[src/rtl/sonar_pkg.sv]
// rtl/sonar_pkg.sv - register map, control/status bit indices and bus width for echo capture
package sonar_pkg;

  localparam int BUS_WIDTH = 16;

  typedef logic [BUS_WIDTH-1:0] bus_word_t;

  localparam logic [3:0] ADR_STATUS   = 4'd0;
  localparam logic [3:0] ADR_HEAD_HI  = 4'd1;
  localparam logic [3:0] ADR_HEAD_LO  = 4'd2;
  localparam logic [3:0] ADR_CTRL     = 4'd3;
  localparam logic [3:0] ADR_ARMED    = 4'd4;
  localparam logic [3:0] ADR_TIMER_LO = 4'd5;
  localparam logic [3:0] ADR_TIMER_HI = 4'd6;

  localparam int CTRL_EN      = 0;
  localparam int CTRL_IRQ_EN  = 1;
  localparam int CTRL_CLR_OVF = 2;
  localparam int CTRL_FLUSH   = 3;

  localparam int ST_EMPTY  = 6;
  localparam int ST_FULL   = 7;
  localparam int ST_OVF    = 8;
  localparam int ST_TS_SAT = 9;

endpackage

[src/rtl/echo_capture_if.sv]
// rtl/echo_capture_if.sv - CPU register bus between firmware master and the echo capture slave
interface echo_capture_if;
  import sonar_pkg::*;

  logic      wb_valid_i;
  logic [3:0] wbs_adr_i;
  bus_word_t wbs_dat_i;
  logic      wbs_strb_i;
  logic      wbs_ack_o;
  bus_word_t wbs_dat_o;

  modport master (
    output wb_valid_i, wbs_adr_i, wbs_dat_i, wbs_strb_i,
    input  wbs_ack_o, wbs_dat_o
  );

  modport slave (
    input  wb_valid_i, wbs_adr_i, wbs_dat_i, wbs_strb_i,
    output wbs_ack_o, wbs_dat_o
  );

endinterface

[src/rtl/capture_fifo.sv]
// rtl/capture_fifo.sv - timestamp FIFO; a pop in the same cycle frees room for a push when full
module capture_fifo #(
  parameter int WIDTH = 28,
  parameter int DEPTH = 8,
  localparam int AW = $clog2(DEPTH),
  localparam int CW = $clog2(DEPTH + 1)
) (
  input  logic             clk_i,
  input  logic             rst_n_i,
  input  logic             push_i,
  input  logic [WIDTH-1:0] data_i,
  input  logic             pop_i,
  input  logic             flush_i,
  output logic [CW-1:0]    count_o,
  output logic             full_o,
  output logic             empty_o,
  output logic [WIDTH-1:0] head_o
);

  logic [WIDTH-1:0] mem_q [DEPTH];
  logic [AW-1:0]    wr_q, wr_d, rd_q, rd_d;
  logic [CW-1:0]    cnt_q, cnt_d;
  logic             do_push, do_pop;

  assign empty_o = (cnt_q == '0);
  assign full_o  = (cnt_q == CW'(DEPTH));
  assign count_o = cnt_q;
  assign head_o  = mem_q[rd_q];
  assign do_pop  = pop_i & ~empty_o;
  assign do_push = push_i & (~full_o | do_pop);

  always_comb begin
    wr_d  = wr_q;
    rd_d  = rd_q;
    cnt_d = cnt_q;
    if (flush_i) begin
      wr_d  = '0;
      rd_d  = '0;
      cnt_d = '0;
    end else begin
      if (do_push) wr_d = wr_q + AW'(1);
      if (do_pop)  rd_d = rd_q + AW'(1);
      cnt_d = cnt_q + CW'(do_push) - CW'(do_pop);
    end
  end

  always_ff @(posedge clk_i or negedge rst_n_i) begin
    if (!rst_n_i) begin
      wr_q  <= '0;
      rd_q  <= '0;
      cnt_q <= '0;
    end else begin
      wr_q  <= wr_d;
      rd_q  <= rd_d;
      cnt_q <= cnt_d;
    end
  end

  always_ff @(posedge clk_i) begin
    if (do_push && !flush_i) mem_q[wr_q] <= data_i;
  end

endmodule

[src/rtl/echo_capture.sv]
// rtl/echo_capture.sv - timestamps the first echo per channel after a ping and queues it for the CPU
module echo_capture
  import sonar_pkg::*;
#(
  parameter int NUM_CH = 6,
  parameter int TS_W   = 24,
  parameter int DEPTH  = 8
) (
  input  logic              wb_clk_i,
  input  logic              wb_rst_n,
  echo_capture_if.slave     bus,
  input  logic [NUM_CH-1:0] cmp_i,
  input  logic              ce_pcm,
  input  logic              mclear,
  output logic              irq_o
);

  localparam int EW = 4 + TS_W;
  localparam int CW = $clog2(DEPTH + 1);
  localparam logic [TS_W-1:0] TS_MAX = '1;

  logic [TS_W-1:0]   timer_q, timer_d;
  logic              ts_sat_q, ts_sat_d, ovf_q, ovf_d;
  logic [NUM_CH-1:0] armed_q, armed_d, pending_q, pending_d, cmp_q;
  logic [NUM_CH-1:0] rise, cap, grant;
  logic [TS_W-1:0]   ts_hold_q [NUM_CH];
  logic              en_q, irq_en_q, clr_q, flush_q, valid_q, ack_q;
  bus_word_t         rdata_q, rdata_d, reg_mux;
  logic              start, rd_en, wr_en, ctrl_wr, pop_req, push_req, fifo_push;
  logic [3:0]        push_ch;
  logic [TS_W-1:0]   push_ts;
  logic [CW-1:0]     count;
  logic              full, empty;
  logic [EW-1:0]     head;
  logic              unused_wdata;

  // Only the first cycle of a held valid is acted on.
  assign start   = bus.wb_valid_i & ~valid_q;
  assign rd_en   = start & ~bus.wbs_strb_i;
  assign wr_en   = start & bus.wbs_strb_i;
  assign ctrl_wr = wr_en & (bus.wbs_adr_i == ADR_CTRL);
  assign pop_req = rd_en & (bus.wbs_adr_i == ADR_HEAD_LO);
  assign unused_wdata = ^bus.wbs_dat_i[BUS_WIDTH-1:4];

  assign rise = cmp_i & ~cmp_q;
  assign cap  = mclear ? '0 : (rise & armed_q & {NUM_CH{en_q}});

  // Downward scan so the lowest pending channel wins.
  always_comb begin
    push_req = 1'b0;
    push_ch  = '0;
    push_ts  = '0;
    grant    = '0;
    for (int i = NUM_CH - 1; i >= 0; i--) begin
      if (pending_q[i]) begin
        push_req = 1'b1;
        push_ch  = 4'(i);
        push_ts  = ts_hold_q[i];
        grant    = '0;
        grant[i] = 1'b1;
      end
    end
  end

  assign fifo_push = push_req & ~flush_q;

  capture_fifo #(.WIDTH(EW), .DEPTH(DEPTH)) u_fifo (
    .clk_i   (wb_clk_i),
    .rst_n_i (wb_rst_n),
    .push_i  (fifo_push),
    .data_i  ({push_ch, push_ts}),
    .pop_i   (pop_req),
    .flush_i (flush_q),
    .count_o (count),
    .full_o  (full),
    .empty_o (empty),
    .head_o  (head)
  );

  always_comb begin
    timer_d = timer_q;
    if (mclear)                                        timer_d = '0;
    else if (en_q && ce_pcm && (timer_q != TS_MAX))    timer_d = timer_q + TS_W'(1);
    ts_sat_d  = ~clr_q & (ts_sat_q | (timer_q == TS_MAX));
    ovf_d     = ~clr_q & (ovf_q | (fifo_push & full & ~(pop_req & ~empty)));
    armed_d   = mclear ? '1 : (armed_q & ~cap);
    pending_d = (mclear || flush_q) ? cap : ((pending_q & ~grant) | cap);
  end

  always_comb begin
    reg_mux = '0;
    case (bus.wbs_adr_i)
      ADR_STATUS: begin
        reg_mux[5:0]      = 6'(count);
        reg_mux[ST_EMPTY] = empty;
        reg_mux[ST_FULL]  = full;
        reg_mux[ST_OVF]   = ovf_q;
        reg_mux[ST_TS_SAT] = ts_sat_q;
      end
      ADR_HEAD_HI:  if (!empty) reg_mux = {head[EW-1 -: 4], 12'(head[TS_W-1:16])};
      ADR_HEAD_LO:  if (!empty) reg_mux = head[15:0];
      ADR_CTRL: begin
        reg_mux[CTRL_EN]     = en_q;
        reg_mux[CTRL_IRQ_EN] = irq_en_q;
      end
      ADR_ARMED:    reg_mux = BUS_WIDTH'(armed_q);
      ADR_TIMER_LO: reg_mux = timer_q[15:0];
      ADR_TIMER_HI: reg_mux = BUS_WIDTH'(timer_q[TS_W-1:16]);
      default:      reg_mux = '0;
    endcase
    rdata_d = rd_en ? reg_mux : '0;
  end

  always_ff @(posedge wb_clk_i or negedge wb_rst_n) begin
    if (!wb_rst_n) begin
      timer_q   <= '0;
      ts_sat_q  <= 1'b0;
      ovf_q     <= 1'b0;
      armed_q   <= '0;
      pending_q <= '0;
      cmp_q     <= '0;
      en_q      <= 1'b0;
      irq_en_q  <= 1'b0;
      clr_q     <= 1'b0;
      flush_q   <= 1'b0;
      valid_q   <= 1'b0;
      ack_q     <= 1'b0;
      rdata_q   <= '0;
      for (int i = 0; i < NUM_CH; i++) ts_hold_q[i] <= '0;
    end else begin
      timer_q   <= timer_d;
      ts_sat_q  <= ts_sat_d;
      ovf_q     <= ovf_d;
      armed_q   <= armed_d;
      pending_q <= pending_d;
      cmp_q     <= cmp_i;
      valid_q   <= bus.wb_valid_i;
      ack_q     <= start;
      rdata_q   <= rdata_d;
      clr_q     <= ctrl_wr & bus.wbs_dat_i[CTRL_CLR_OVF];
      flush_q   <= ctrl_wr & bus.wbs_dat_i[CTRL_FLUSH];
      if (ctrl_wr) begin
        en_q     <= bus.wbs_dat_i[CTRL_EN];
        irq_en_q <= bus.wbs_dat_i[CTRL_IRQ_EN];
      end
      for (int i = 0; i < NUM_CH; i++) begin
        if (cap[i]) ts_hold_q[i] <= timer_q;
      end
    end
  end

  assign bus.wbs_ack_o = ack_q;
  assign bus.wbs_dat_o = rdata_q;
  assign irq_o         = irq_en_q & ~empty;

endmodule

[src/flat_wrapper.sv]
// flat-port wrapper written by rule: the top's interface ports become plain ports
module echo_capture_flat import sonar_pkg::*;
#(
  parameter int NUM_CH = 6,
  parameter int TS_W   = 24,
  parameter int DEPTH  = 8
)
  (wb_clk_i, wb_rst_n, cmp_i, ce_pcm, mclear, irq_o, bus_wb_valid_i, bus_wbs_adr_i, bus_wbs_dat_i, bus_wbs_strb_i, bus_wbs_ack_o, bus_wbs_dat_o);
  echo_capture_if bus_i ();
  input  logic wb_clk_i;
  input  logic wb_rst_n;
  input  logic [NUM_CH-1:0] cmp_i;
  input  logic ce_pcm;
  input  logic mclear;
  output logic irq_o;
  input wire logic [$bits(bus_i.wb_valid_i)-1:0] bus_wb_valid_i;
  input wire logic [$bits(bus_i.wbs_adr_i)-1:0] bus_wbs_adr_i;
  input wire logic [$bits(bus_i.wbs_dat_i)-1:0] bus_wbs_dat_i;
  input wire logic [$bits(bus_i.wbs_strb_i)-1:0] bus_wbs_strb_i;
  output wire logic [$bits(bus_i.wbs_ack_o)-1:0] bus_wbs_ack_o;
  output wire logic [$bits(bus_i.wbs_dat_o)-1:0] bus_wbs_dat_o;
  assign bus_i.wb_valid_i = bus_wb_valid_i;
  assign bus_i.wbs_adr_i = bus_wbs_adr_i;
  assign bus_i.wbs_dat_i = bus_wbs_dat_i;
  assign bus_i.wbs_strb_i = bus_wbs_strb_i;
  assign bus_wbs_ack_o = bus_i.wbs_ack_o;
  assign bus_wbs_dat_o = bus_i.wbs_dat_o;
  echo_capture #(.NUM_CH(NUM_CH), .TS_W(TS_W), .DEPTH(DEPTH)) u_core (.wb_clk_i(wb_clk_i), .wb_rst_n(wb_rst_n), .bus(bus_i), .cmp_i(cmp_i), .ce_pcm(ce_pcm), .mclear(mclear), .irq_o(irq_o));
endmodule
[config.mk]
export PLATFORM = ihp-sg13g2
export DESIGN_NAME = echo_capture_flat
export DESIGN_NICKNAME = d
export VERILOG_FILES = /design/src/rtl/sonar_pkg.sv /design/src/rtl/echo_capture_if.sv /design/src/rtl/capture_fifo.sv /design/src/rtl/echo_capture.sv /design/src/flat_wrapper.sv
export SDC_FILE = /design/constraint.sdc
export NUM_CORES = 1
export LEC_CHECK = 0
export ABC_AREA = 1
export BUFFER_PORTS_ARGS = -buffer_cell sg13g2_buf_2
export CAP_MARGIN = 0
export CORE_MARGIN = 30
export CORE_UTILIZATION = 29
export CTS_CLUSTER_SIZE = 7
export DETAILED_ROUTE_END_ITERATION = 12
export PLACE_DENSITY_LB_ADDON = 0.25
export SLEW_MARGIN = 20
export SYNTH_ARGS = -nofsm -noshare
export SYNTH_HDL_FRONTEND = slang
export SYNTH_HIERARCHICAL = 1
export SYNTH_SLANG_ARGS = --single-unit
[constraint.sdc]
create_clock -name wb_clk_i -period 3.3 [get_ports wb_clk_i]
set_input_delay 0.165 -clock wb_clk_i [delete_from_list [all_inputs] [get_ports wb_clk_i]]
set_output_delay 0.165 -clock wb_clk_i [all_outputs]
set_load 0.01 [all_outputs]
==> impl_metrics.env, run 1 <==
export IMPL_cts_post_setup_buffers_inserted=0
export IMPL_path_max_fanout=8
export IMPL_cts_hold_buffers=11
export IMPL_post_drt_wl_per_cell_um=30.1
export IMPL_synthesis_area_sq_um=37800
export IMPL_p_leak_nw=5530
export IMPL_clock_path_buffers=3
export IMPL_place_gp_congestion=0.462
export IMPL_die_w_um=421
export IMPL_area_growth_syn_to_layout_pct=16.7
export IMPL_core_sq_um=129000
export IMPL_power_density_nw_per_um2=325
export IMPL_min_period_ns=2.65
export IMPL_required_ns=3.50
export IMPL_synth_area_leaders="dfrbpq_1 (58%), o21ai_1 (11%), nand2_1 (8.8%)"
export IMPL_slowest_delay_ns=0.27
export IMPL_route_metal4_wl_mm=1.49
export IMPL_p_total_mw=14.4
export IMPL_routed_wl_mm=84.5
export IMPL_post_cts_resized=0
export IMPL_metal3_length_mm=40.0
export IMPL_clkSlewWorstSetupHoldPaths_ns=0.02
export IMPL_drc=0
export IMPL_drv_fanout=1
export IMPL_syn_inst=2366
export IMPL_yosys_area_top_type="dfrbpq_1"
export IMPL_slowest_stage="dfrbpq_1"
export IMPL_ant_nets=0
export IMPL_hp_class="input port to async pin"
export IMPL_cts_root_buf="buf_16"
export IMPL_ys_ff_latch=444
export IMPL_cp_arrival_ns=2.85
export IMPL_antenna_found_initial=0
export IMPL_grt_overflow=0
export IMPL_die_area_sq_um=177000
export IMPL_drt_metal2_wl_mm=43.0
export IMPL_hold_viol_final=0
export IMPL_setup_violations=0
export IMPL_dr_pass1_iters=4
export IMPL_clock_latency_ns=0.32
export IMPL_multiInputGateArea_sq_um=13700
export IMPL_peakVddDrop_mv=5.64
export IMPL_timing_setup_tns_ns=0
export IMPL_violations="fanout limit"
export IMPL_ff_latch_area_sq_um=21800
export IMPL_drive_above_1_share_pct=6.05
export IMPL_htreeDepth=4
export IMPL_slew_violations=0
export IMPL_final_util_pct=34.1
export IMPL_viasPerCell=6.07
export IMPL_hpwl_mm=63.8
export IMPL_vias=17100
export IMPL_cts_tree="built"
export IMPL_finalCritPeriodShare_pct=80.3
export IMPL_port_buffers=37
export IMPL_syn_area_per_cell_sq_um=16.0
export IMPL_drt_iter0_markers=785
export IMPL_switching_share_pct=18.1
export IMPL_grt_pass1_wl_mm=127
export IMPL_worst_pin_slew_ns=0.624
export IMPL_max_freq_mhz=377
export IMPL_numCtsBuffers=81
export IMPL_ys_seq_area_share_pct=57.5
export IMPL_nets=2842
export IMPL_fill_cells=8430
export IMPL_crit_path_frequent_cell="nor3_2"
export IMPL_clockPowerShare_pct=37.0
export IMPL_yosysMostFrequentCell="nand2_1"
export IMPL_synth_ff_type="dfrbpq_1"
export IMPL_crit_family="simple AND/OR/NAND/NOR gates"
export IMPL_power_frac_comb_pct=7.3
export IMPL_fp_dieH_um=421
export IMPL_seqPwrFrac_pct=55.8
export IMPL_initial_utilization_pct=29.2
export IMPL_cp_cell_sequence="inv_4 -> nor3_2 -> nand4_1 -> nor3_2 -> nand4_1 -> nor3_2 -> nand3_1 -> nor3_2 -> nand3_1 -> nand2_2 -> buf_1 -> buf_1 -> nand3_1 -> nand2_2"
export IMPL_grt_max_degree=17
export IMPL_fin_worst_skew_ns=0.00721
export IMPL_grt_pass1_vias=17600
export IMPL_grt_setup_unrepaired="false"
export IMPL_net_switching_power_mw=2.59
export IMPL_status="complete, but fails checks"
export IMPL_critical_path_class="flop to flop"
export IMPL_ys_warn_count=5
export IMPL_antenna_cells=0
export IMPL_relSlewSlack_pct=75.1
export IMPL_netlist_cell_type_count=34
export IMPL_row_count=95
export IMPL_power_internal_mw=11.8
export IMPL_cap_violations=0
export IMPL_startpoint_type="flop"
export IMPL_clkSinkCount=444
export IMPL_track_usage_pct=6.14
export IMPL_end_kind="flop"
export IMPL_ys_top_cells_by_count="nand2_1 (461), o21ai_1 (458), dfrbpq_1 (444), inv_1 (191), a21oi_1 (154)"
export IMPL_synth_top_area_share_pct=57.5
export IMPL_tap_cell_count=0
export IMPL_critPathBufInv=3
export IMPL_ios=50
## path summary, 6_finish.rpt
path,startpoint,end,slack [ns],cells after the start
min in group wb_clk_i,bus_wbs_strb_i,u_core/clr_q,0.08,3
worst min-delay path,wb_rst_n,u_core/ts_hold_q[26],0.07,1
worst max register to register,u_core/timer_q[2],u_core/timer_q[20],0.65,14
max in group asynchronous,wb_rst_n,u_core/ts_hold_q[12],2.21,5
worst min register to register,u_core/clr_q,u_core/ovf_q,0.25,1
worst max-delay path,u_core/timer_q[2],u_core/timer_q[20],0.65,14
## power by group through the flow
stage / logic, mW / registers, mW / clock network (mW)
floorplan: 0.703 / 8.01 / 0
CTS: 1.05 / 8.01 / 5.35
detailed placement: 1.03 / 8.06 / 0
global placement: 1.01 / 8.05 / 0
finish: 1.04 / 8.01 / 5.31
global route: 1.18 / 8.03 / 5.55
## cell families (layout without fill, tap and decap cells)
| logic type | after synthesis | count (layout) | share of synthesized area [%] |
|---|---|---|---|
| AOI/OAI and AO/OA | 678 | 678 | 16.7 |
| buffers and inverters | 354 | 573 | 6.33 |
| muxes | 2 | 2 | 0.0960 |
| DFF | 444 | 444 | 57.5 |
| xor gates and xnor gates | 6 | 6 | 0.230 |
| other | 2 | 226 | 0.0384 |
| and+or+nand+nor | 880 | 880 | 19.0 |
## placed cells by master, fill, tap and decap left out, types with 16 or more instances in the layout
cell / netlist / final
a21oi_1: 154 / 154
a22oi_1: 47 / 47
buf_1: 109 / 241
buf_16: 0 / 81
buf_2: 40 / 43
dfrbpq_1: 444 / 444
inv_1: 191 / 191
nand2_1: 461 / 461
nand2_2: 30 / 30
nand2b_1: 84 / 84
nand3_1: 101 / 101
nand3b_1: 16 / 16
nor2_1: 83 / 83
nor2b_1: 30 / 30
nor3_1: 41 / 41
o21ai_1: 458 / 458
tiehi: 1 / 224
## layout make-up
type	count	share of cell area, %
Sequential cell	444	49.3
Multi-Input combinational cell	1566	30.9
Clock buffer	81	8.32
Timing Repair Buffer	296	5.29
Tie cell	226	3.72
Inverter	195	2.44
Clock inverter	1	0.0247
## registers in the layout (all words and copies together) (netlist names)
register and flops:
u_core/en_q 1, u_core/armed_q 6, u_core/bus.wbs_ack_o 1, u_core/clr_q 1
u_core/u_fifo/rd_q 3, u_core/bus.wbs_dat_o 16, u_core/u_fifo/wr_q 3, u_core/ovf_q 1
u_core/valid_q 1, u_core/u_fifo/count_o 4, u_core/cmp_q 6, u_core/pending_q 6
u_core/ts_sat_q 1, u_core/timer_q 24, u_core/irq_en_q 1, u_core/ts_hold_q 144
u_core/u_fifo/mem_q 224, u_core/flush_q 1
## routing by layer
layer	global-route usage [%]	share of wire [%]	up-vias
Metal5	0	0	-
Metal4	0.0660	1.8	0
Metal3	10.7	47	214
Metal2	14.1	51	7956
Metal1	-	-	8890
## metrics by stage
stage / hold WS, ns / cells / setup slack (ns) / instance area [sq um]
finish: 0.0741 / 2809 / 0.649 / 44100
global route: 0.0186 / 2809 / 0.480 / 44100
CTS: 0.00981 / 2809 / 0.731 / 44100
detailed placement: 0.259 / 2716 / 0.740 / 40300
global placement: 0.250 / 2716 / 0.763 / 40300
floorplan: 0.197 / 2590 / 1.40 / 39400
Note: power is estimated with default switching activity, not from simulation.
==> inputs of run 2 (changes only) <==
- clock period: 3.3 -> 2.72 ns (I/O delays scaled with it)
==> impl_metrics.env, run 2 (synthesis gave the netlist of run 1 again) <==
export IMPL_tap_cell_count=0
export IMPL_antenna_found_initial=0
export IMPL_slowest_delay_ns=0.27
export IMPL_cts_root_buf="buf_16"
export IMPL_numCtsBuffers=81
export IMPL_cap_violations=0
export IMPL_drt_iter0_markers=827
export IMPL_slew_violations=0
export IMPL_clock_latency_ns=0.32
export IMPL_row_count=95
export IMPL_power_frac_comb_pct=7.3
export IMPL_antenna_cells=0
export IMPL_drive_above_1_share_pct=6.66
export IMPL_power_density_nw_per_um2=393
export IMPL_hold_viol_final=0
export IMPL_grt_setup_unrepaired="false"
export IMPL_viasPerCell=6.10
export IMPL_fp_dieH_um=421
export IMPL_regMostFlops="u_core/u_fifo/mem_q"
export IMPL_cts_post_setup_buffers_inserted=0
export IMPL_nets=2857
export IMPL_track_usage_pct=6.16
export IMPL_placed_area_sq_um=40400
export IMPL_area_growth_syn_to_layout_pct=17.2
export IMPL_ant_nets=0
export IMPL_timing_setup_tns_ns=0
export IMPL_relSlewSlack_pct=73.3
export IMPL_drc=0
export IMPL_post_cts_resized=0
export IMPL_max_freq_mhz=405
export IMPL_dr_pass1_iters=5
export IMPL_cp_cell_sequence="inv_4 -> nor3_2 -> nand4_1 -> nor3_2 -> nand4_1 -> nor3_2 -> nand3_1 -> nor3_2 -> nand3_1 -> nand2_2 -> nand2_2 -> buf_1 -> nand2_1 -> nand2_1"
export IMPL_fin_area_sq_um=44300
export IMPL_crit_path_frequent_cell="nor3_2"
export IMPL_die_w_um=421
export IMPL_slowest_stage="dfrbpq_1"
export IMPL_startpoint_type="flop"
export IMPL_hpwl_mm=64.3
export IMPL_net_switching_power_mw=3.16
export IMPL_power_internal_mw=14.3
export IMPL_ios=50
export IMPL_whs_ns=0.0703
export IMPL_reg_largest_list="u_core/u_fifo/mem_q x224, u_core/ts_hold_q x144, u_core/timer_q x24"
export IMPL_initial_utilization_pct=29.2
export IMPL_clockPowerShare_pct=37.0
export IMPL_status="complete, but fails checks"
export IMPL_final_cell_mix="nand2_1 (461), o21ai_1 (458), dfrbpq_1 (444)"
export IMPL_reg2reg_slack_ns=0.25
export IMPL_worst_pin_slew_ns=0.670
export IMPL_clock_path_buffers=3
export IMPL_critical_path_class="flop to flop"
export IMPL_fin_worst_skew_ns=0.00881
export IMPL_finalCritPeriodShare_pct=90.7
export IMPL_die_area_sq_um=177000
export IMPL_largest_reg_flops=224
export IMPL_peakVddDrop_mv=9.13
export IMPL_layout_commonest_cell="nand2_1"
export IMPL_clkSlewWorstSetupHoldPaths_ns=0.02
export IMPL_min_period_ns=2.47
export IMPL_seqPwrFrac_pct=55.7
export IMPL_cts_tree="built"
export IMPL_vias=17200
export IMPL_path_max_fanout=8
export IMPL_post_drt_wl_per_cell_um=30.0
export IMPL_grt_pass1_wl_mm=127
export IMPL_violations="fanout limit"
export IMPL_p_total_mw=17.4
export IMPL_end_kind="flop"
export IMPL_core_sq_um=129000
export IMPL_cp_arrival_ns=2.67
export IMPL_cts_hold_buffers=13
export IMPL_htreeDepth=4
export IMPL_switching_share_pct=18.1
export IMPL_port_buffers=37
export IMPL_grt_overflow=0
export IMPL_routed_wl_mm=84.7
export IMPL_setup_violations=0
export IMPL_grt_pass1_vias=17600
export IMPL_p_leak_nw=5520
export IMPL_grt_max_degree=17
export IMPL_hp_class="input port to async pin"
export IMPL_clkSinkCount=444
export IMPL_drv_fanout=1
export IMPL_place_gp_congestion=0.463
export IMPL_required_ns=2.93
run 2: cell types whose count changed in the layout (fill, tap and decap cells not counted), sizes merged:
cell | before | now
dlygate4sd3 | 11 | 13
buf | 366 | 379
run 2: stage by stage:
stage / worst slack, ns / utilization [%] / cells
final: 0.252 / 34.2 / 2824
after global routing: 0.0114 / 34.2 / 2824
after CTS: 0.282 / 34.2 / 2824
after detailed placement: 0.295 / 31.2 / 2729
after global placement: 0.325 / 31.2 / 2729
after floorplan: 0.820 / - / 2590
run 2: worst paths after layout:
path,startpoint,end,cells past startpoint
min in group wb_clk_i,mclear,u_core/timer_q[7],4
min reg2reg,u_core/clr_q,u_core/ts_sat_q,1
max,u_core/timer_q[2],u_core/timer_q[1],14
max in group asynchronous,wb_rst_n,u_core/ts_hold_q[71],5
max reg2reg,u_core/timer_q[2],u_core/timer_q[1],14
min,wb_rst_n,u_core/timer_q[18],1
run 2: power groups by stage:
stage / sequential (mW) / clock (mW) / combinational, mW
2_1_floorplan: 9.71 / 0 / 0.853
3_3_place_gp: 9.76 / 0 / 1.25
3_5_place_dp: 9.78 / 0 / 1.27
4_1_cts: 9.71 / 6.50 / 1.29
5_1_grt: 9.74 / 6.75 / 1.45
6_report: 9.71 / 6.45 / 1.28
run 2: layout make-up:
| class | count | area, sq um |
|---|---|---|
| tie | 226 | 1640 |
| multi-input combinational | 1566 | 13700 |
| fill | 8438 | 85100 |
| clock inverter | 1 | 10.9 |
| clock buffer | 81 | 3670 |
| timing repair buffer | 311 | 2510 |
| inverter | 195 | 1080 |
| sequential | 444 | 21800 |
run 2: worst max-delay path: cells and delay by family (launching register included):
family	cells	cell delay, ns
buffers and inverters	2	0.29
DFF	1	0.27
and+or+nand+nor	12	1.80
run 2: per-layer routing:
metal	track usage [%]	routed length [um]	vias up
Metal1	-	-	8915
Metal2	14.1	42700	8010
Metal3	10.8	40000	297
Metal4	0.0400	1870	2
Metal5	0	4	-
==> inputs of run 3 (changes only) <==
- BUFFER_PORTS_ARGS: -buffer_cell sg13g2_buf_2 -> -buffer_cell sg13g2_buf_4
==> impl_metrics.env, run 3 (synthesis gave the netlist of run 1 again) <==
export IMPL_net_switching_power_mw=3.13
export IMPL_grt_pass1_wl_mm=129
export IMPL_power_internal_mw=14.3
export IMPL_dr_pass1_iters=5
export IMPL_largest_reg_flops=224
export IMPL_place_gp_congestion=0.471
export IMPL_post_drt_wl_per_cell_um=30.0
export IMPL_startpoint_type="flop"
export IMPL_worst_pin_slew_ns=0.673
export IMPL_hp_class="input port to flop"
export IMPL_viasPerCell=6.12
export IMPL_grt_max_degree=17
export IMPL_nets=2856
export IMPL_setup_worst_path_start="u_core/timer_q[2]"
export IMPL_critPathBufInv=3
export IMPL_slowest_delay_ns=0.26
export IMPL_status="complete, but fails checks"
export IMPL_antenna_cells=0
export IMPL_relSlewSlack_pct=73.2
export IMPL_initial_utilization_pct=29.2
export IMPL_reg_largest_list="u_core/u_fifo/mem_q x224, u_core/ts_hold_q x144, u_core/timer_q x24"
export IMPL_path_max_fanout=8
export IMPL_finalCritPeriodShare_pct=90.8
export IMPL_timing_setup_tns_ns=0
export IMPL_min_delay_start="bus_wbs_strb_i"
export IMPL_placed_area_sq_um=40600
export IMPL_crit_path_frequent_cell="nor3_2"
export IMPL_port_buffers=37
export IMPL_power_frac_comb_pct=7.4
export IMPL_cap_violations=0
export IMPL_cp_arrival_ns=2.67
export IMPL_switching_share_pct=18.0
export IMPL_power_density_nw_per_um2=391
export IMPL_track_usage_pct=6.20
export IMPL_end_kind="flop"
export IMPL_min_period_ns=2.47
export IMPL_cts_post_setup_buffers_inserted=0
export IMPL_clock_path_buffers=3
export IMPL_ant_nets=0
export IMPL_htreeDepth=4
export IMPL_grt_pass1_vias=17700
export IMPL_grt_overflow=0
export IMPL_ios=50
export IMPL_slowest_stage="dfrbpq_1"
export IMPL_final_cell_mix="nand2_1 (461), o21ai_1 (458), dfrbpq_1 (444)"
export IMPL_hold_viol_final=0
export IMPL_crit_family="simple AND/OR/NAND/NOR gates"
export IMPL_grt_setup_unrepaired="false"
export IMPL_cp_cell_sequence="inv_4 -> nor3_2 -> nand4_1 -> nor3_2 -> nand4_1 -> nor3_2 -> nand3_1 -> nor3_2 -> nand3_1 -> nand2_2 -> buf_1 -> buf_1 -> nand3_1 -> nand2_2"
export IMPL_setup_violations=0
export IMPL_hpwl_mm=64.2
export IMPL_seqPwrFrac_pct=55.8
export IMPL_drive_above_1_share_pct=6.73
export IMPL_area_growth_syn_to_layout_pct=17.8
export IMPL_violations="fanout limit"
export IMPL_max_freq_mhz=405
export IMPL_routed_wl_mm=84.7
export IMPL_cts_root_buf="buf_16"
export IMPL_tap_cell_count=0
export IMPL_required_ns=2.92
export IMPL_vias=17300
export IMPL_cts_tree="built"
export IMPL_fp_dieH_um=421
export IMPL_fin_worst_skew_ns=0.00965
export IMPL_slew_violations=0
export IMPL_drc=0
export IMPL_fin_area_sq_um=44500
export IMPL_clkSlewWorstSetupHoldPaths_ns=0.02
export IMPL_row_count=95
export IMPL_clkSinkCount=444
export IMPL_clockPowerShare_pct=36.8
export IMPL_core_sq_um=129000
export IMPL_p_leak_nw=5520
export IMPL_peakVddDrop_mv=13.7
export IMPL_critical_path_class="flop to flop"
export IMPL_drt_iter0_markers=893
export IMPL_layout_commonest_cell="nand2_1"
export IMPL_drv_fanout=1
export IMPL_regMostFlops="u_core/u_fifo/mem_q"
export IMPL_die_w_um=421
export IMPL_numCtsBuffers=81
export IMPL_r2r_start="u_core/timer_q[2]"
export IMPL_clock_latency_ns=0.32
export IMPL_die_area_sq_um=177000
export IMPL_antenna_found_initial=0
## run 3: changes by cell type in the layout (fill, tap and decap cells not counted)
| cell | before | now |
|---|---|---|
| buf_2 | 57 | 25 |
| buf_8 | 0 | 1 |
| dlygate4sd3_1 | 13 | 15 |
| buf_4 | 5 | 38 |
| buf_1 | 236 | 231 |
## run 3: worst reg2reg max path, stage delays in order, from the launching register on
cell and delay (ns):
dfrbpq_1 0.26, inv_4 0.09, nor3_2 0.15, nand4_1 0.22, nor3_2 0.15, nand4_1 0.19, nor3_2 0.19, nand3_1 0.22
nor3_2 0.15, nand3_1 0.14, nand2_2 0.08, buf_1 0.17, buf_1 0.18, nand3_1 0.12, nand2_2 0.05
## run 3: power groups by stage
stage,clock network [mW],registers (mW),logic (mW)
floorplan,0,9.71,0.853
global placement,0,9.77,1.26
detailed placement,0,9.78,1.28
CTS,6.49,9.71,1.30
global route,6.75,9.75,1.47
finish,6.42,9.71,1.29
## run 3: final cells by class
class | instances | area, sq um
clock inverter | 1 | 10.9
timing repair buffer | 310 | 2720
fill | 8382 | 84900
clock buffer | 81 | 3670
multi-input combinational | 1566 | 13700
sequential | 444 | 21800
tie | 226 | 1640
inverter | 195 | 1080
## run 3: final timing paths
check,end,slack [ns],depth (start not counted)
worst max-delay path,u_core/timer_q[9],0.25,14
worst max register to register,u_core/timer_q[9],0.25,14
min in group asynchronous,u_core/ts_hold_q[136],0.39,2
max in group asynchronous,u_core/ts_hold_q[110],1.44,6
worst min-delay path,u_core/bus.wbs_dat_o[11],0.11,4
worst min register to register,u_core/ovf_q,0.25,1
## run 3: metrics by stage
step           utilization [%]  worst slack (ns)  total power [mW]  cells  hold WS, ns
2_1_floorplan                -             0.820              10.6   2590        0.168
3_3_place_gp              31.4             0.380              11.0   2726        0.231
3_5_place_dp              31.4             0.320              11.1   2726        0.232
4_1_cts                   34.4             0.326              17.5   2823       0.0268
5_1_grt                   34.4          0.000860              18.0   2823       0.0521
6_report                  34.4             0.250              17.4   2823        0.112
## run 3: per-layer routing
layer   global-route usage, %  routed length, um  up-vias
Metal3                   10.6              39500      268
Metal5                      0                 16        -
Metal2                   14.5              43500     8086
Metal4                 0.0212               1770        4
Metal1                      -                  -     8919
## run 3: repair_timing
action                                 CTS  global route
endpoints found under the hold margin   19             0
hold buffers                            15             0
resized for setup                        0             0
